Note: the PDK is modified. The flow below ran on ASAP7 with modified .lib files, in which the cells' delays, pin capacitances and power were randomly rescaled. The results are therefore not those of the original ASAP7. The other PDK files (.lef, .gds, wire RC) are unchanged.

## src/rtl/tx_encoder_pkg.sv

```systemverilog
// Shared definitions for the backscatter line encoder: FSM state encoding,
// mode constants and bit-period decode helpers.
package tx_encoder_pkg;

    typedef enum logic [2:0] {
        ST_IDLE  = 3'd0,
        ST_FETCH = 3'd1,
        ST_RUN   = 3'd2,
        ST_DUMMY = 3'd3,
        ST_DONE  = 3'd4
    } state_t;

    localparam logic [1:0] M_FM0 = 2'd0;
    localparam logic [1:0] M_M2  = 2'd1;
    localparam logic [1:0] M_M4  = 2'd2;
    localparam logic [1:0] M_M8  = 2'd3;

    // Index of the last half-period of a bit: H-1 with H = 2 (FM0) or 2*M.
    function automatic logic [3:0] half_last(input logic [1:0] m);
        case (m)
            M_FM0:   half_last = 4'd1;
            M_M2:    half_last = 4'd3;
            M_M4:    half_last = 4'd7;
            default: half_last = 4'd15;
        endcase
    endfunction

    // Half-period just before the mid-bit point (H/2 - 1); the mid-bit
    // transition is applied on the half that follows it.
    function automatic logic [3:0] mid_last(input logic [1:0] m);
        case (m)
            M_FM0:   mid_last = 4'd0;
            M_M2:    mid_last = 4'd1;
            M_M4:    mid_last = 4'd3;
            default: mid_last = 4'd7;
        endcase
    endfunction

endpackage

```

## src/rtl/tx_encoder_if.sv

```systemverilog
// Symbol stream and control/status bundle between the reply path and the encoder.
// Handshake: bit_adv acts as ready from the encoder; there is no valid from
// upstream -- in_bit/in_violation/in_last must be valid on every cycle where
// bit_adv=1 and are captured on the rising edge that ends that cycle.
interface tx_encoder_if;
    logic       tx_start;
    logic [1:0] m;
    logic       in_bit;
    logic       in_violation;
    logic       in_last;
    logic       bit_adv;
    logic       mod_out;
    logic       busy;
    logic       tx_done;

    modport master (
        output tx_start, m, in_bit, in_violation, in_last,
        input  bit_adv, mod_out, busy, tx_done
    );

    modport slave (
        input  tx_start, m, in_bit, in_violation, in_last,
        output bit_adv, mod_out, busy, tx_done
    );
endinterface

```

## src/rtl/tx_encoder_halfcnt.sv

```systemverilog
// Half-period counter within a bit, subcarrier toggle and the end-of-bit /
// mid-bit strobes. All strobes refer to the half-period being displayed now.
module tx_encoder_halfcnt
    import tx_encoder_pkg::*;
(
    input  logic       clk,
    input  logic       reset_n,
    input  logic       run,
    input  logic [1:0] m_q,
    output logic       sc_next,
    output logic       end_bit,
    output logic       mid_next
);

    logic [3:0] hcnt;
    logic       sc;

    assign end_bit  = run && (hcnt == half_last(m_q));
    assign mid_next = run && !end_bit && (hcnt == mid_last(m_q));
    // Forced to 1 outside a frame so the first displayed half has sc=1.
    assign sc_next  = run ? ~sc : 1'b1;

    // Count half-periods, wrapping at the end of each bit.
    always_ff @(posedge clk or negedge reset_n) begin
        if (!reset_n) begin
            hcnt <= 4'd0;
            sc   <= 1'b0;
        end else begin
            hcnt <= (run && !end_bit) ? hcnt + 4'd1 : 4'd0;
            sc   <= sc_next;
        end
    end

endmodule

```

## src/rtl/tx_encoder.sv

```systemverilog
// FM0 / Miller backscatter line encoder. Pulls one symbol per bit period,
// appends the dummy-1 and reports completion with a sticky flag.
module tx_encoder
    import tx_encoder_pkg::*;
#(
    parameter logic IDLE_LEVEL = 1'b0,
    parameter bit   DUMMY_EN   = 1'b1
) (
    input  logic         clk,
    input  logic         reset_n,
    tx_encoder_if.slave  bus,
    output state_t       dbg_state
);

    state_t     state, state_d;
    logic [1:0] m_q;
    logic       bit_q, last_q, prev_bit;
    logic       level, level_d, phase, phase_d;
    logic       mod_q, mod_d, busy_q, done_q;
    logic       bit_adv, run, run_d, start, enter_dummy, new_sym;
    logic       nb, nv, prev_sym;
    logic       sc_next, end_bit, mid_next;

    tx_encoder_halfcnt u_halfcnt (
        .clk      (clk),
        .reset_n  (reset_n),
        .run      (run),
        .m_q      (m_q),
        .sc_next  (sc_next),
        .end_bit  (end_bit),
        .mid_next (mid_next)
    );

    assign run         = (state == ST_RUN) || (state == ST_DUMMY);
    assign run_d       = (state_d == ST_RUN) || (state_d == ST_DUMMY);
    assign start       = ((state == ST_IDLE) || (state == ST_DONE)) && bus.tx_start;
    assign enter_dummy = DUMMY_EN && (state == ST_RUN) && end_bit && last_q;
    assign new_sym     = bit_adv || enter_dummy;
    // The dummy symbol is a data-1 without violation.
    assign nb          = bit_adv ? bus.in_bit : 1'b1;
    assign nv          = bit_adv ? bus.in_violation : 1'b0;
    // At a running boundary the outgoing symbol is still in bit_q.
    assign prev_sym    = (state == ST_FETCH) ? prev_bit : bit_q;

    assign bus.bit_adv = bit_adv;
    assign bus.mod_out = mod_q;
    assign bus.busy    = busy_q;
    assign bus.tx_done = done_q;
    assign dbg_state   = state;

    // State register.
    always_ff @(posedge clk or negedge reset_n) begin
        if (!reset_n) state <= ST_IDLE;
        else          state <= state_d;
    end

    // Next state and symbol request strobe.
    always_comb begin
        state_d = state;
        bit_adv = 1'b0;
        case (state)
            ST_IDLE, ST_DONE: if (bus.tx_start) state_d = ST_FETCH;
            ST_FETCH: begin
                bit_adv = 1'b1;
                state_d = ST_RUN;
            end
            ST_RUN: begin
                if (end_bit) begin
                    if (!last_q) bit_adv = 1'b1;
                    else         state_d = DUMMY_EN ? ST_DUMMY : ST_DONE;
                end
            end
            ST_DUMMY: if (end_bit) state_d = ST_DONE;
            default:  state_d = ST_IDLE;
        endcase
    end

    // Level (FM0) and phase (Miller) for the half-period about to be shown.
    always_comb begin
        level_d = level;
        phase_d = phase;
        if (new_sym) begin
            if (!nv)                     level_d = ~level;
            if (!nb && !prev_sym && !nv) phase_d = ~phase;
        end else if (mid_next) begin
            if (!bit_q) level_d = ~level;
            if (bit_q)  phase_d = ~phase;
        end
        mod_d = (m_q == M_FM0) ? level_d : (sc_next ^ phase_d);
    end

    // Frame control, symbol capture and the registered line output.
    always_ff @(posedge clk or negedge reset_n) begin
        if (!reset_n) begin
            m_q      <= M_FM0;
            bit_q    <= 1'b0;
            last_q   <= 1'b0;
            prev_bit <= 1'b1;
            level    <= IDLE_LEVEL;
            phase    <= 1'b0;
            mod_q    <= IDLE_LEVEL;
            busy_q   <= 1'b0;
            done_q   <= 1'b0;
        end else begin
            if (start) begin
                m_q      <= bus.m;
                done_q   <= 1'b0;
                busy_q   <= 1'b1;
                level    <= IDLE_LEVEL;
                phase    <= 1'b0;
                prev_bit <= 1'b1;
            end else begin
                level <= level_d;
                phase <= phase_d;
                if (end_bit) prev_bit <= bit_q;
            end
            if (new_sym) begin
                bit_q  <= nb;
                last_q <= bit_adv ? bus.in_last : 1'b1;
            end
            if (run && !run_d) begin
                busy_q <= 1'b0;
                done_q <= 1'b1;
            end
            mod_q <= run_d ? mod_d : IDLE_LEVEL;
        end
    end

endmodule
```

## src/flat_wrapper.sv

```systemverilog
// flat-port wrapper written by rule: the top's interface ports become plain ports
module tx_encoder_flat import tx_encoder_pkg::*;
#(
    parameter logic IDLE_LEVEL = 1'b0,
    parameter bit   DUMMY_EN   = 1'b1
)
  (clk, reset_n, dbg_state, bus_tx_start, bus_m, bus_in_bit, bus_in_violation, bus_in_last, bus_bit_adv, bus_mod_out, bus_busy, bus_tx_done);
  tx_encoder_if bus_i ();
  input  logic clk;
  input  logic reset_n;
  output state_t dbg_state;
  input wire logic [$bits(bus_i.tx_start)-1:0] bus_tx_start;
  input wire logic [$bits(bus_i.m)-1:0] bus_m;
  input wire logic [$bits(bus_i.in_bit)-1:0] bus_in_bit;
  input wire logic [$bits(bus_i.in_violation)-1:0] bus_in_violation;
  input wire logic [$bits(bus_i.in_last)-1:0] bus_in_last;
  output wire logic [$bits(bus_i.bit_adv)-1:0] bus_bit_adv;
  output wire logic [$bits(bus_i.mod_out)-1:0] bus_mod_out;
  output wire logic [$bits(bus_i.busy)-1:0] bus_busy;
  output wire logic [$bits(bus_i.tx_done)-1:0] bus_tx_done;
  assign bus_i.tx_start = bus_tx_start;
  assign bus_i.m = bus_m;
  assign bus_i.in_bit = bus_in_bit;
  assign bus_i.in_violation = bus_in_violation;
  assign bus_i.in_last = bus_in_last;
  assign bus_bit_adv = bus_i.bit_adv;
  assign bus_mod_out = bus_i.mod_out;
  assign bus_busy = bus_i.busy;
  assign bus_tx_done = bus_i.tx_done;
  tx_encoder #(.IDLE_LEVEL(IDLE_LEVEL), .DUMMY_EN(DUMMY_EN)) u_core (.clk(clk), .reset_n(reset_n), .bus(bus_i), .dbg_state(dbg_state));
endmodule
```

## config.mk

```make
export PLATFORM = asap7
export DESIGN_NAME = tx_encoder_flat
export DESIGN_NICKNAME = d
export VERILOG_FILES = /design/src/rtl/tx_encoder_pkg.sv /design/src/rtl/tx_encoder_if.sv /design/src/rtl/tx_encoder_halfcnt.sv /design/src/rtl/tx_encoder.sv /design/src/flat_wrapper.sv
export SDC_FILE = /design/constraint.sdc
export NUM_CORES = 1
export LEC_CHECK = 0
export BUFFER_PORTS_ARGS = -buffer_cell BUFx2_ASAP7_75t_R
export CORE_AREA = 1 1 7.5 7.7
export CORNER = TC
export DETAILED_ROUTE_END_ITERATION = 7
export DIE_AREA = 0 0 8.5 8.7
export GPL_TIMING_DRIVEN = 0
export PLACE_DENSITY = 0.67
export SYNTH_ARGS = -nofsm -noshare
export SYNTH_HDL_FRONTEND = slang
export SYNTH_SLANG_ARGS = --single-unit
export TC_NLDM_LIB_FILES = /design/modified/asap7sc7p5t_AO_RVT_TT_nldm_211120.lib /design/modified/asap7sc7p5t_INVBUF_RVT_TT_nldm_220122.lib /design/modified/asap7sc7p5t_OA_RVT_TT_nldm_211120.lib /design/modified/asap7sc7p5t_SIMPLE_RVT_TT_nldm_211120.lib /design/modified/asap7sc7p5t_SEQ_RVT_TT_nldm_220123.lib
```

## constraint.sdc

```tcl
# times in ps, capacitances in fF
create_clock -name clk -period 900 [get_ports clk]
set_clock_uncertainty 20 [all_clocks]
set_input_delay 0 -clock clk [delete_from_list [all_inputs] [get_ports clk]]
set_output_delay 0 -clock clk [all_outputs]
set_load 1 [all_outputs]
```

## asap7_excerpts/config.mk

```make
# Excerpt of asap7/config.mk
# The design's config.mk overrides what is set with ?=.
export DONT_USE_CELLS          = *x1p*_ASAP7* *xp*_ASAP7*
export DONT_USE_CELLS          += SDF* ICG*
export MIN_ROUTING_LAYER       ?= M2
export MIN_CLK_ROUTING_LAYER   ?= M4
export MAX_ROUTING_LAYER       ?= M7
```

## asap7_excerpts/tech.lef

```lef
# Excerpt of asap7/lef/asap7_tech_1x_201209.lef
LAYER M2
  TYPE ROUTING ;
  DIRECTION HORIZONTAL ;
  WIDTH 0.018 ;
  PITCH 0.045 0.036 ;
END M2
LAYER M3
  TYPE ROUTING ;
  DIRECTION VERTICAL ;
  PITCH 0.036 ;
  WIDTH 0.018 ;
END M3
LAYER M4
  TYPE ROUTING ;
  DIRECTION HORIZONTAL ;
  PITCH 0.048 ;
  WIDTH 0.024 ;
END M4
LAYER M5
  TYPE ROUTING ;
  DIRECTION VERTICAL ;
  PITCH 0.048 ;
  WIDTH 0.024 ;
END M5
LAYER M6
  TYPE ROUTING ;
  DIRECTION HORIZONTAL ;
  PITCH 0.064 ;
  WIDTH 0.032 ;
END M6
LAYER M7
  TYPE ROUTING ;
  DIRECTION VERTICAL ;
  PITCH 0.064 ;
  WIDTH 0.032 ;
  TYPE ROUTING ;
  DIRECTION VERTICAL ;
END M7
# Excerpt of asap7/lef/asap7sc7p5t_28_R_1x_220121a.lef
SITE asap7sc7p5t
  CLASS CORE ;
  SIZE 0.054 BY 0.270 ;
END asap7sc7p5t
```

## asap7_excerpts/setRC.tcl

```tcl
# Excerpt of asap7/setRC.tcl
# kohm/um and fF/um, for estimates until the routed wires are extracted.
set_layer_rc -layer M2 -resistance 4.62311E-02 -capacitance 1.84542E-01
set_layer_rc -layer M3 -resistance 3.63251E-02 -capacitance 1.53955E-01
set_layer_rc -layer M4 -resistance 2.03083E-02 -capacitance 1.89434E-01
set_layer_rc -layer M5 -resistance 1.93005E-02 -capacitance 1.71593E-01
set_layer_rc -layer M6 -resistance 1.18619E-02 -capacitance 1.76146E-01
set_layer_rc -layer M7 -resistance 1.25311E-02 -capacitance 1.47030E-01
set_wire_rc -signal -resistance 3.23151E-02 -capacitance 1.73323E-01
set_wire_rc -clock -resistance 5.13971E-02 -capacitance 1.44549E-01
```

## asap7_excerpts/modified/cells.lib

```liberty
/* modified .lib: these are not the original PDK's values */
/* An excerpt, not the whole library; the values are the modified ones that the flow read. It holds,
   for a selection of cell families, the type with the most total area after synthesis of run 1.
   Some cells of the worst setup path after synthesis of run 1 are included. Delay tables are given
   for some arcs of that path, cut to the rows and columns near its slews and loads. Of an arc's
   conditions, only those that set its delay on the path are kept. The other tables are samples, cut
   to their first index points. Units and nominal conditions, the same in each file, are given once.
   Other cells, attributes and tables are omitted. */
/* /design/modified/asap7sc7p5t_AO_RVT_TT_nldm_211120.lib (modified) */
library (asap7sc7p5t_AO_RVT_TT_nldm_211120) {
  delay_model : table_lookup;
  capacitive_load_unit (1,ff);
  leakage_power_unit : "1pW";
  time_unit : "1ps";
  voltage_unit : "1V";
  nom_voltage : 0.7;
  lu_table_template (delay_template_7x7_x1) {
    variable_1 : input_net_transition;
    variable_2 : total_output_net_capacitance;
  }
  cell (AO21x1_ASAP7_75t_R) {
    area : 0.08748;
    leakage_power () {
      value : 52.1732;
    }
    pin (Y) {
      direction : output;
      function : "(A1 * A2) + (B)";
    }
    pin (A1) {
      direction : input;
      capacitance : 0.611627;
    }
    pin (A2) {
      direction : input;
      capacitance : 0.627022;
    }
    pin (B) {
      direction : input;
      capacitance : 0.627811;
    }
  }
  cell (AOI21x1_ASAP7_75t_R) {
    area : 0.11664;
    pin (Y) {
      direction : output;
      function : "(!A1 * !B) + (!A2 * !B)";
      timing () {
        related_pin : "A2";
        timing_sense : negative_unate;
        timing_type : combinational;
        cell_rise (delay_template_7x7_x1) {
          index_1 ("20, 40");
          index_2 ("0.36, 0.72");
          values ( \
            "24.4394, 27.6679", \
            "30.7216, 34.6457" \
          );
        }
      }
    }
    pin (A1) {
      direction : input;
      capacitance : 1.22377;
    }
    pin (A2) {
      direction : input;
      capacitance : 1.05962;
    }
    pin (B) {
      direction : input;
      capacitance : 1.24781;
    }
  }
}
/* /design/modified/asap7sc7p5t_INVBUF_RVT_TT_nldm_220122.lib (modified) */
library (asap7sc7p5t_INVBUF_RVT_TT_nldm_211120) {
  lu_table_template (delay_template_7x7_x1) {
    variable_1 : input_net_transition;
    variable_2 : total_output_net_capacitance;
  }
  power_lut_template (power_template_7x7_x1) {
    variable_1 : input_transition_time;
    variable_2 : total_output_net_capacitance;
  }
  cell (BUFx12f_ASAP7_75t_R) {
    area : 0.26244;
    leakage_power () {
      value : 327.418;
    }
    pin (Y) {
      direction : output;
      function : "A";
      internal_power () {
        related_pin : "A";
        rise_power (power_template_7x7_x1) {
          index_1 ("5, 10, 20");
          index_2 ("5.76, 11.52");
          values ( \
            "0.864862, 0.900874", \
            "0.850331, 0.883397", \
            "0.828834, 0.857602" \
          );
        }
      }
    }
    pin (A) {
      direction : input;
      capacitance : 2.29602;
    }
  }
  cell (BUFx6f_ASAP7_75t_R) {
    area : 0.1458;
    pin (Y) {
      direction : output;
      function : "A";
      timing () {
        related_pin : "A";
        timing_sense : positive_unate;
        timing_type : combinational;
        cell_fall (delay_template_7x7_x1) {
          index_1 ("20, 40");
          index_2 ("2.88, 5.76, 11.52");
          values ( \
            "36.1427, 39.9141, 46.3194", \
            "46.3653, 50.3239, 56.9517" \
          );
        }
      }
    }
    pin (A) {
      direction : input;
      capacitance : 1.17881;
    }
  }
  cell (INVx1_ASAP7_75t_R) {
    area : 0.04374;
    leakage_power () {
      value : 28.6489;
    }
    pin (Y) {
      direction : output;
      function : "!A";
      timing () {
        related_pin : "A";
        timing_sense : negative_unate;
        timing_type : combinational;
        cell_rise (delay_template_7x7_x1) {
          index_1 ("5, 10");
          index_2 ("0.72, 1.44");
          values ( \
            "9.67001, 13.7777", \
            "12.1791, 16.2623" \
          );
        }
      }
    }
    pin (A) {
      direction : input;
      capacitance : 0.576533;
    }
  }
}
/* /design/modified/asap7sc7p5t_OA_RVT_TT_nldm_211120.lib (modified) */
library (asap7sc7p5t_OA_RVT_TT_nldm_211120) {
  lu_table_template (delay_template_7x7_x1) {
    variable_1 : input_net_transition;
    variable_2 : total_output_net_capacitance;
  }
  cell (OA211x2_ASAP7_75t_R) {
    area : 0.11664;
    pin (Y) {
      direction : output;
      function : "(A1 * B * C) + (A2 * B * C)";
      timing () {
        related_pin : "B";
        timing_sense : positive_unate;
        timing_type : combinational;
        when : "(A1 * A2 * C)";
        cell_fall (delay_template_7x7_x1) {
          index_1 ("5, 10, 20");
          index_2 ("1.44, 2.88");
          values ( \
            "60.0039, 66.8595", \
            "62.9885, 69.9016", \
            "68.6322, 75.5119" \
          );
        }
      }
    }
    pin (A1) {
      direction : input;
      capacitance : 0.366069;
    }
    pin (A2) {
      direction : input;
      capacitance : 0.387681;
    }
    pin (B) {
      direction : input;
      capacitance : 0.295359;
    }
    pin (C) {
      direction : input;
      capacitance : 0.303341;
    }
  }
  cell (OA21x2_ASAP7_75t_R) {
    area : 0.10206;
    leakage_power () {
      value : 72.907;
    }
    pin (Y) {
      direction : output;
      function : "(A1 * B) + (A2 * B)";
    }
    pin (A1) {
      direction : input;
      capacitance : 0.416013;
    }
    pin (A2) {
      direction : input;
      capacitance : 0.438668;
    }
    pin (B) {
      direction : input;
      capacitance : 0.42949;
    }
  }
}
/* /design/modified/asap7sc7p5t_SIMPLE_RVT_TT_nldm_211120.lib (modified) */
library (asap7sc7p5t_SIMPLE_RVT_TT_nldm_211120) {
  lu_table_template (delay_template_7x7_x1) {
    variable_1 : input_net_transition;
    variable_2 : total_output_net_capacitance;
  }
  power_lut_template (power_template_7x7_x1) {
    variable_1 : input_transition_time;
    variable_2 : total_output_net_capacitance;
  }
  cell (AND3x1_ASAP7_75t_R) {
    area : 0.08748;
    leakage_power () {
      value : 68.5168;
    }
    pin (Y) {
      direction : output;
      function : "(A * B * C)";
      timing () {
        related_pin : "A";
        timing_sense : positive_unate;
        timing_type : combinational;
        cell_rise (delay_template_7x7_x1) {
          index_1 ("5, 10, 20");
          index_2 ("0.72, 1.44");
          values ( \
            "37.6735, 44.1792", \
            "39.9023, 46.4894", \
            "44.832, 51.2297" \
          );
        }
      }
      internal_power () {
        related_pin : "C";
        rise_power (power_template_7x7_x1) {
          index_1 ("5, 10, 20");
          index_2 ("0.72, 1.44");
          values ( \
            "0.0798043, 0.0832855", \
            "0.07718, 0.0805017", \
            "0.0733112, 0.0763249" \
          );
        }
      }
    }
    pin (A) {
      direction : input;
      capacitance : 0.619243;
    }
    pin (B) {
      direction : input;
      capacitance : 0.580666;
    }
    pin (C) {
      direction : input;
      capacitance : 0.579904;
    }
  }
  cell (NAND2x1_ASAP7_75t_R) {
    area : 0.08748;
    leakage_power () {
      value : 37.4066;
    }
    pin (Y) {
      direction : output;
      function : "(!A) + (!B)";
      timing () {
        related_pin : "A";
        timing_sense : negative_unate;
        timing_type : combinational;
        cell_rise (delay_template_7x7_x1) {
          index_1 ("5, 10, 20");
          index_2 ("0.72, 1.44");
          values ( \
            "10.9997, 14.1418", \
            "12.818, 16.0632", \
            "16.6957, 19.8798" \
          );
        }
      }
    }
    pin (A) {
      direction : input;
      capacitance : 1.0892;
    }
    pin (B) {
      direction : input;
      capacitance : 1.08936;
    }
  }
  cell (NOR3x1_ASAP7_75t_R) {
    area : 0.16038;
    leakage_power () {
      value : 51.5273;
    }
    pin (Y) {
      direction : output;
      function : "(!A * !B * !C)";
      timing () {
        related_pin : "A";
        timing_sense : negative_unate;
        timing_type : combinational;
        cell_rise (delay_template_7x7_x1) {
          index_1 ("5, 10, 20");
          index_2 ("0.72, 1.44, 2.88");
          values ( \
            "15.5777, 20.6569, 30.523", \
            "17.8672, 23.0872, 32.88", \
            "21.9417, 27.9448, 37.7794" \
          );
        }
      }
    }
    pin (A) {
      direction : input;
      capacitance : 1.19741;
    }
    pin (B) {
      direction : input;
      capacitance : 1.16317;
    }
    pin (C) {
      direction : input;
      capacitance : 1.12403;
    }
  }
  cell (OR3x1_ASAP7_75t_R) {
    area : 0.08748;
    leakage_power () {
      value : 61.2476;
    }
    pin (Y) {
      direction : output;
      function : "(A) + (B) + (C)";
    }
    pin (A) {
      direction : input;
      capacitance : 0.473207;
    }
    pin (B) {
      direction : input;
      capacitance : 0.44245;
    }
    pin (C) {
      direction : input;
      capacitance : 0.442678;
    }
  }
  cell (OR4x1_ASAP7_75t_R) {
    area : 0.10206;
    pin (Y) {
      direction : output;
      function : "(A) + (B) + (C) + (D)";
      timing () {
        related_pin : "D";
        timing_sense : positive_unate;
        timing_type : combinational;
        cell_fall (delay_template_7x7_x1) {
          index_1 ("5, 10, 20");
          index_2 ("0.72, 1.44, 2.88");
          values ( \
            "43.6421, 48.4863, 56.339", \
            "44.8447, 49.6739, 57.5254", \
            "47.0633, 51.9174, 59.7681" \
          );
        }
      }
    }
    pin (A) {
      direction : input;
      capacitance : 0.47694;
    }
    pin (B) {
      direction : input;
      capacitance : 0.441484;
    }
    pin (C) {
      direction : input;
      capacitance : 0.438222;
    }
    pin (D) {
      direction : input;
      capacitance : 0.453786;
    }
  }
  cell (TIEHIx1_ASAP7_75t_R) {
    area : 0.04374;
    leakage_power () {
      value : 0.394575;
    }
    pin (H) {
      direction : output;
      function : "1";
    }
  }
  cell (XNOR2x2_ASAP7_75t_R) {
    area : 0.16038;
    leakage_power () {
      value : 125.365;
    }
    pin (Y) {
      direction : output;
      function : "(A * B) + (!A * !B)";
      timing () {
        related_pin : "A";
        timing_sense : positive_unate;
        timing_type : combinational;
        when : "B";
        cell_rise (delay_template_7x7_x1) {
          index_1 ("5, 10, 20");
          index_2 ("1.44, 2.88");
          values ( \
            "25.9192, 30.2934", \
            "27.2858, 31.6594", \
            "29.9467, 34.3058" \
          );
        }
      }
    }
    pin (A) {
      direction : input;
      capacitance : 0.904569;
    }
    pin (B) {
      direction : input;
      capacitance : 0.874524;
    }
  }
}
/* /design/modified/asap7sc7p5t_SEQ_RVT_TT_nldm_220123.lib (modified) */
library (asap7sc7p5t_SEQ_RVT_TT_nldm_220123) {
  lu_table_template (delay_template_7x7) {
    variable_1 : input_net_transition;
    variable_2 : total_output_net_capacitance;
  }
  power_lut_template (passive_power_template_7x1) {
    variable_1 : input_transition_time;
  }
  cell (DFFASRHQNx1_ASAP7_75t_R) {
    area : 0.37908;
    leakage_power () {
      value : 118.308;
    }
    pin (QN) {
      direction : output;
      function : "IQN";
      timing () {
        related_pin : "CLK";
        timing_sense : non_unate;
        timing_type : rising_edge;
        cell_fall (delay_template_7x7) {
          index_1 ("5, 10");
          index_2 ("1.44, 2.88");
          values ( \
            "84.2929, 97.4633", \
            "86.794, 99.9708" \
          );
        }
      }
    }
    pin (CLK) {
      direction : input;
      capacitance : 0.435125;
      internal_power () {
        when : "(!D * !RESETN * !SETN * !QN)";
        rise_power (passive_power_template_7x1) {
          index_1 ("5, 10, 20");
          values ( \
            "0.19492, 0.192799, 0.189236" \
          );
        }
      }
    }
    pin (D) {
      direction : input;
      capacitance : 0.527978;
    }
    pin (RESETN) {
      direction : input;
      capacitance : 0.695403;
    }
    pin (SETN) {
      direction : input;
      capacitance : 1.01468;
    }
    ff (IQN,IQNN) {
      clear : "!SETN";
      clocked_on : "CLK";
      next_state : "!D";
      preset : "!RESETN";
    }
  }
}
```

# results with the modified .lib
The excerpt's cells in the synthesized netlist of run 1
cells by type
  cell type         number  total area (um^2)
  DFFASRHQNx1       18      6.823
  BUFx12f           4       1.050
  AND3x1            10      0.875
  BUFx6f            5       0.729
  NAND2x1           8       0.700
  INVx1             14      0.612
  AO21x1            6       0.525
  OR3x1             6       0.525
  OA21x2            5       0.510
  XNOR2x2           3       0.481
  NOR3x1            2       0.321
  OR4x1             3       0.306
  OA211x2           2       0.233
  AOI21x1           1       0.117
  TIEHIx1           1       0.044
  other types (20)  37      4.228
  total             125     18.079

Cell delays on the worst setup path before layout of run 1
OpenSTA, ideal clock, no wires.

launch
  path type = register -> register
  launch clock arrival = 0.0 ps

arc by arc
  cell type    pins       transitions   input transition (ps)  fanout  load capacitance (fF)  arc delay (ps)  output arrival (ps)
  DFFASRHQNx1  CLK -> QN  rise -> fall  0.0                    2       2.86                   94.8            94.8
  BUFx12f      A -> Y     fall -> fall  55.1                   10      7.88                   53.7            148.5
  OR4x1        D -> Y     fall -> fall  19.8                   1       1.06                   49.3            197.8
  AOI21x1      A2 -> Y    fall -> rise  21.0                   1       0.38                   24.9            222.7
  OA31x2       B1 -> Y    rise -> rise  28.7                   1       1.18                   56.3            279.0
  BUFx6f       A -> Y     rise -> rise  22.1                   10      7.89                   41.2            320.2
  AOI221x1     B1 -> Y    rise -> fall  27.3                   2       1.89                   52.9            373.1
  AO21x1       A2 -> Y    fall -> fall  75.1                   2       1.17                   71.2            444.2
  AO21x1       A1 -> Y    fall -> fall  28.4                   1       0.29                   48.8            493.0
  OA211x2      B -> Y     fall -> fall  14.8                   1       1.18                   64.4            557.5
  BUFx6f       A -> Y     fall -> fall  25.1                   1       0.53                   35.6            593.1

at the end point
  arrival = 593.1 ps
  required time = 867.3 ps
  setup slack = 274.2 ps

# results with the modified .lib
==> results of run 1 <==
==> cell type report <==
class	instances	area, µm²
buffer	15	2.216
clock buffer	3	0.2187
fill	242	19.01
inverter	17	0.8165
multi-input combinational	74	8.179
sequential	18	6.823
tap	48	1.400
tie	18	0.7873
timing repair buffer	30	2.187
==> layer usage <==
layer / part of all wire (%) / wire length, µm / global-route usage [%]
M7: 0 / 0 / 0
M4: 5.9 / 18 / 1.515
M3: 50 / 154 / 10.97
M2: 39 / 120 / 12.75
M6: 0 / 0 / 0
M5: 3.9 / 12 / 2.491
==> synth_stat cells, drive strengths merged <==
master / n / share of area, %
OA21: 5 / 2.8
OAI21: 1 / 0.65
OA211: 2 / 1.3
OR3: 6 / 2.9
BUF: 15 / 12
DFFASRHQN: 18 / 38
AOI221: 1 / 1.1
AOI21: 1 / 0.65
AND2: 7 / 3.4
XNOR2: 3 / 2.7
NOR2: 2 / 0.97
AO31: 1 / 1.3
OA31: 1 / 1.2
AO22: 1 / 0.73
AO32: 2 / 1.3
OR5: 1 / 0.73
NOR3: 3 / 3.4
INV: 17 / 4.5
NAND3: 1 / 0.89
OR4: 3 / 1.7
AND4: 1 / 0.65
AO221: 1 / 0.89
XOR2: 2 / 1.8
TIEHI: 1 / 0.24
AND5: 1 / 0.65
OR2: 3 / 1.5
NAND2: 8 / 3.9
AO21: 6 / 2.9
AND3: 11 / 5.4
==> sequential cells by signal (all words and copies together), names as in the netlist <==
| register | flops |
|---|---|
| u_core.u_halfcnt.hcnt | 4 |
| u_core.dbg_state | 3 |
| u_core.m_q | 2 |
| u_core.bit_q | 1 |
| u_core.bus.busy | 1 |
| u_core.bus.mod_out | 1 |
| u_core.bus.tx_done | 1 |
| u_core.last_q | 1 |
| u_core.level | 1 |
| u_core.phase | 1 |
| u_core.prev_bit | 1 |
| u_core.u_halfcnt.sc | 1 |
==> path summary, 6_finish.rpt <==
path	startpoint	end	slack, ps
setup / recovery	u_core.u_halfcnt.hcnt[1]	u_core.bus.mod_out	252
hold reg to reg	u_core.prev_bit	u_core.prev_bit	96
hold / removal	bus_tx_start	u_core.dbg_state[2]	9
max in group asynchronous	reset_n	u_core.prev_bit	749
setup reg to reg	u_core.u_halfcnt.hcnt[1]	u_core.bus.mod_out	252
min in group asynchronous	reset_n	u_core.bus.mod_out	23
==> repair_timing <==
item	CTS	global route
hold buffers	16	0
endpoints found under the hold margin	25	0
resized for setup	0	0
==> logic make-up (layout without fill, tap and decap cells) <==
logic type      after synthesis  count (layout)  share of synthesized area, %
compound gates               22              22                         14.84
other cells                   1              18                        0.2419
xor+xnor                      5               5                         4.435
flops                        18              18                         37.74
buf+inv                      32              65                         16.77
simple gates                 47              47                         25.97
==> power groups by stage <==
stage / combinational (µW) / clock, µW / sequential [µW]
floorplan: 88.3 / 0 / 36.3
global placement: 98.8 / 0 / 37.3
detailed placement: 100 / 0 / 37.4
CTS: 103 / 10.3 / 36.8
global route: 108 / 10.7 / 37.4
finish: 102 / 10.0 / 36.7
==> through the flow <==
| step | worst slack (ps) | instances | util (%) |
|---|---|---|---|
| 5_1_grt | 230.1 | 223 | 54.34 |
| 4_1_cts | 249.0 | 223 | 54.34 |
| 2_1_floorplan | 274.2 | 142 | - |
| 6_report | 252.0 | 223 | 54.34 |
| 3_5_place_dp | 251.4 | 204 | 51.02 |
| 3_3_place_gp | 259.2 | 204 | 51.02 |
==> worst reg2reg max path, stage delays in order (launching register included) <==
cell	delay, ps
DFFASRHQNx1	118
BUFx12f	55
OR4x1	51
AOI21x1	26
OA31x2	57
BUFx6f	42
NOR3x1	52
AO32x1	96
XNOR2x2	42
OA211x2	46
BUFx6f	32
==> results_dict.tcl, run 1 <==
set metrics [dict create \
    grt_pass1_wl_um 526 \
    post_drt_wl_per_cell_um 1.368 \
    grt_usage_pct 5.666 \
    cp.required_ps 947 \
    overflow 0 \
    powerDensity_nw_per_um2 6573 \
    final_common_cell "BUFx2" \
    path_clk_slew_ps 52 \
    drcViolationCount 0 \
    dieWidth_um 8.500 \
    rows 24 \
    syn_area_per_cell_um2 0.1446 \
    cts_tree "done" \
    setup_violations 0 \
    nets 185 \
    rsz0062_at_grt "no" \
    vias 1229 \
    cap_violations 0 \
    layout_common_cells "39 x BUFx2, 18 x DFFASRHQNx1, 18 x TIEHIx1, 14 x INVx1, 10 x AND3x1" \
    tightest_slew_ps 134.6 \
    ys_ff_latch 18 \
    core_area_um2 41.64 \
    htree_levels 1 \
    start_util_pct 43.42 \
    p_clk_share_pct 6.7 \
    grt_pass1_vias 1208 \
    io_buffer_count 14 \
    finalCriticalPeriod_ps 648.0 \
    worstSkewPairLatency_ps 79 \
    synth_cells 125 \
    drt_iter0_drc 8 \
    yosysSeqAreaShare_pct 37.74 \
    critPathLaunchType "flop" \
    hold_depth 6 \
    worst_hold_slack_ps 9.390 \
    reg2regPathDepth 10 \
    firstDrtPassIters 2 \
    report.final.slew_viol_count 0 \
    p_seq_share_pct 24.7 \
    cts_made_buffers 3 \
    viasPerCell 5.511 \
    num_io_pins 15 \
    postCtsSetupRepairBufs 0 \
    hold_viol_final 0 \
    fin_total_pwr_uw 148.7 \
    hold_path.class "in2reg" \
    synth_area_um2 18.08 \
    cts-root-buf "BUFx2" \
    p_sw_uw 62.40 \
    final_area_um2 22.63 \
    ant_nets 0 \
    leakage_uw 0.008268 \
    yosysWarnings 1 \
    crit_arrival_ps 695 \
    area_delta_synth_final_pct 25.16 \
    grt_max_degree 19 \
    place_area_um2 21.24 \
    combPwrFrac_pct 68.6 \
    fmax_mhz 1543 \
    n_antenna_cell 0 \
    dieArea_um2 73.95 \
    place_hpwl_um 229 \
    slowest_delay_ps 118 \
    dieHeight_um 8.700 \
    path_max_fanout 10 \
    cp.depth 10 \
    setup_tns_ps 0 \
    clockBufferDepth 2 \
    crit_top_cell "BUFx6f" \
    crit_family "compound AO/OA/AOI/OAI gates" \
    place.gp.congestion 0.4841 \
    end_kind "flop" \
    routed_wl_um 305 \
    status "complete, no violations" \
    netSwitchingFraction_pct 41.95 \
    slew_headroom_pct 57.95 \
    timing.final.crit_share_pct 72.00 \
    path_buf_inv 3 \
    ys_types 35 \
    cts_sinks 18 \
    crit_slowest_cell "DFFASRHQNx1" \
    criticalPathCategory "reg2reg" \
    drive_gt1_share_pct 45.71 \
    peakVddDrop_v 0.001084 \
    p_int_uw 86.33 \
    path_cells "BUFx12f, OR4x1, AOI21x1, OA31x2, BUFx6f, NOR3x1, AO32x1, XNOR2x2, OA211x2, BUFx6f" \
]
(Power assumes the default switching activity.)
==> run 2: changes to the inputs <==
ABC_AREA = 1   (was unset)
CORE_AREA = 1 1 7.4 7.6   (was 1 1 7.5 7.7)
DIE_AREA = 0 0 8.4 8.6   (was 0 0 8.5 8.7)
PLACE_DENSITY = 0.7   (was 0.67)
clock period = 590 ps   (was 900 ps; I/O delays follow)
# results with the modified .lib
==> run 2 against run 1 <==
First-iteration DRC count decreased by 25%. Sequential share of layout area increased by 0.43 points. Count of clock-buffer cells in the layout grew 1. Critical path type unchanged. Critical endpoint unchanged.
==> results_dict.tcl, run 2 <==
set metrics [dict create \
    synthTopCellsByCount "28 x INVx1, 19 x NAND2x1, 18 x DFFASRHQNx1" \
    ant_nets 0 \
    largest_register_ffs 4 \
    fillers 240 \
    synth_top_area_share_pct 38.33 \
    synthFlopType "DFFASRHQNx1" \
    worst_slack_ps 82.35 \
    path_buf_inv 3 \
    path_clk_slew_ps 52 \
    dpl.cell_count 218 \
    ctsResizeCount 0 \
    ys_types 25 \
    synth_cells 139 \
    dieWidth_um 8.400 \
    wl_m3_um 155 \
    holdBufCountCts 13 \
    cap_violations 0 \
    path_cells "NAND2x1, XOR2x1, NAND3x2, OAI21x1, INVx2, NAND2x1, NAND2x1, XOR2x2, OAI21x1, INVx1, NAND2x1, INVx2" \
    vias 1199 \
    cp.required_ps 637 \
    path_max_fanout 5 \
    place_hpwl_um 231.3 \
    wl_m4_um 17 \
    criticalPathCategory "reg2reg" \
    end_kind "flop" \
    fin_total_pwr_uw 232.3 \
    layout_common_cells "35 x BUFx2, 28 x INVx1, 19 x NAND2x1, 18 x DFFASRHQNx1, 18 x TIEHIx1" \
    synth_most_common_cell "INVx1" \
    slowest_delay_ps 133 \
    crit_slowest_cell "DFFASRHQNx1" \
    io_buffer_count 14 \
    firstDrtPassIters 3 \
    peakVddDrop_v 0.002026 \
    core_area_um2 41.29 \
    start_util_pct 43.11 \
    cts_made_buffers 3 \
    viasPerCell 5.102 \
    drcViolationCount 0 \
    cts_tree "done" \
    setup_tns_ps 0 \
    synth_area_leader_cell "DFFASRHQNx1" \
    synth_area_um2 17.80 \
    syn_area_per_cell_um2 0.1281 \
    top_layer_used "M5" \
    cts-root-buf "BUFx2" \
    dieHeight_um 8.600 \
    rsz0062_at_grt "no" \
    postCtsSetupRepairBufs 0 \
    nets 196 \
    drt_iter0_drc 6 \
    num_io_pins 15 \
    cp.depth 12 \
    fmax_mhz 1970 \
    grt_pass1_vias 1217 \
    hold_viol_final 0 \
    ys_ff_latch 18 \
    place.gp.congestion 0.4979 \
    regArea_um2 6.823 \
    worstSkewPairLatency_ps 80 \
    synth_area_leaders "DFFASRHQNx1 38%, NAND2x1 9.3%, NAND3x1 9.0%" \
    rows 24 \
    grt_usage_pct 5.498 \
    hold_depth 7 \
    grt_pass1_wl_um 510 \
    timing.final.crit_share_pct 86.04 \
    setup_violations 0 \
    powerDensity_nw_per_um2 10410 \
    routed_wl_um 285 \
    overflow 0 \
    finalNonFillerCells 235 \
    crit_top_cell "NAND2x1" \
    leakage_uw 0.006921 \
    cts_sinks 18 \
    status "complete, no violations" \
    htree_levels 1 \
    multi_input_area_um2 8.384 \
    crit_family "flip-flops" \
    reg2regPathDepth 12 \
    finalCriticalPeriod_ps 507.6 \
    dp_slack_ps 83.45 \
    n_antenna_cell 0 \
    dieArea_um2 72.24 \
    yosysSeqAreaShare_pct 38.33 \
    crit_arrival_ps 554 \
    post_drt_wl_per_cell_um 1.213 \
    wl_m2_um 105 \
    report.final.slew_viol_count 0 \
    grt_max_degree 19 \
    hold_path.class "in2reg" \
    area_delta_synth_final_pct 25.31 \
    top_register "u_core.u_halfcnt.hcnt" \
    tightest_slew_ps 135.4 \
    clockBufferDepth 2 \
    slew_headroom_pct 57.69 \
    yosysWarnings 1 \
    synthArstFlopShare_pct 100.0 \
    drive_gt1_share_pct 34.22 \
    critPathLaunchType "flop" \
    final_common_cell "BUFx2" \
]
[run 2: changes by cell type after synthesis, sizes merged, moves of 4 or more]
cell   previous run  this run
INV              17        38
NAND2             8        21
AND3             11         0
NAND3             1        11
BUF              15         8
AND2              7         2
OAI21             1         6
OA21              5         1
OR3               6        10
[run 2: kinds of logic (layout without fill, tap and decap cells)]
group	Yosys count	in the layout	share of synthesized area, %
buffers and inverters	46	77	14.33
XOR/XNOR	7	7	6.388
flip-flops	18	18	38.33
other	1	18	0.2457
AO/OA/AOI/OAI	17	17	9.582
AND/OR/NAND/NOR	50	50	31.12
[run 2: per-stage QoR]
stage	cell area (µm²)	hold WS (ps)	utilization [%]
3_5_place_dp	20.97	1.707	50.78
2_1_floorplan	18.55	-58.67	-
4_1_cts	22.31	1.055	54.03
6_report	22.31	0.2666	54.03
5_1_grt	22.31	4.875	54.03
3_3_place_gp	20.97	1.306	50.78
[run 2: cell type report]
class,count,share of cell area [%]
inverter,38,8.301
multi-input combinational,74,37.58
tap,48,6.275
buffer,8,3.137
sequential,18,30.59
clock buffer,4,1.765
timing repair buffer,27,8.824
tie,18,3.529
[run 2: metal layers]
metal / GRT usage, % / vias to the layer above
M7: 0 / -
M6: 0 / 0
M5: 1.519 / 0
M4: 1.657 / 12
M3: 11.97 / 36
M2: 11.32 / 666
M1: - / 485
[run 2: path summary, 6_finish.rpt]
| check | end | start | slack, ps |
|---|---|---|---|
| max in group asynchronous | u_core.prev_bit | reset_n | 442 |
| max reg2reg | u_core.bus.mod_out | u_core.m_q[1] | 82 |
| min reg2reg | u_core.bus.busy | u_core.bus.busy | 96 |
| max | u_core.bus.mod_out | u_core.m_q[1] | 82 |
| min in group asynchronous | u_core.phase | reset_n | 19 |
| min | u_core.level | bus_in_violation | 0.3 |
[run 2: tightest hold or removal path, stage by stage]
cell and delay [ps]:
BUFx2 22, BUFx2 33, NAND2x1 11, NAND2x1 15, XOR2x2 34, NAND2x1 10
INVx1 10
[run 2: power by group]
part	total, µW	switching [µW]	leakage [µW]	internal (µW)
combinational	152	97.0	0.00545	54.8
clock	20.6	11.1	0.000177	9.55
sequential	59.9	14.8	0.00130	45.1
total	232	123	0.00692	109
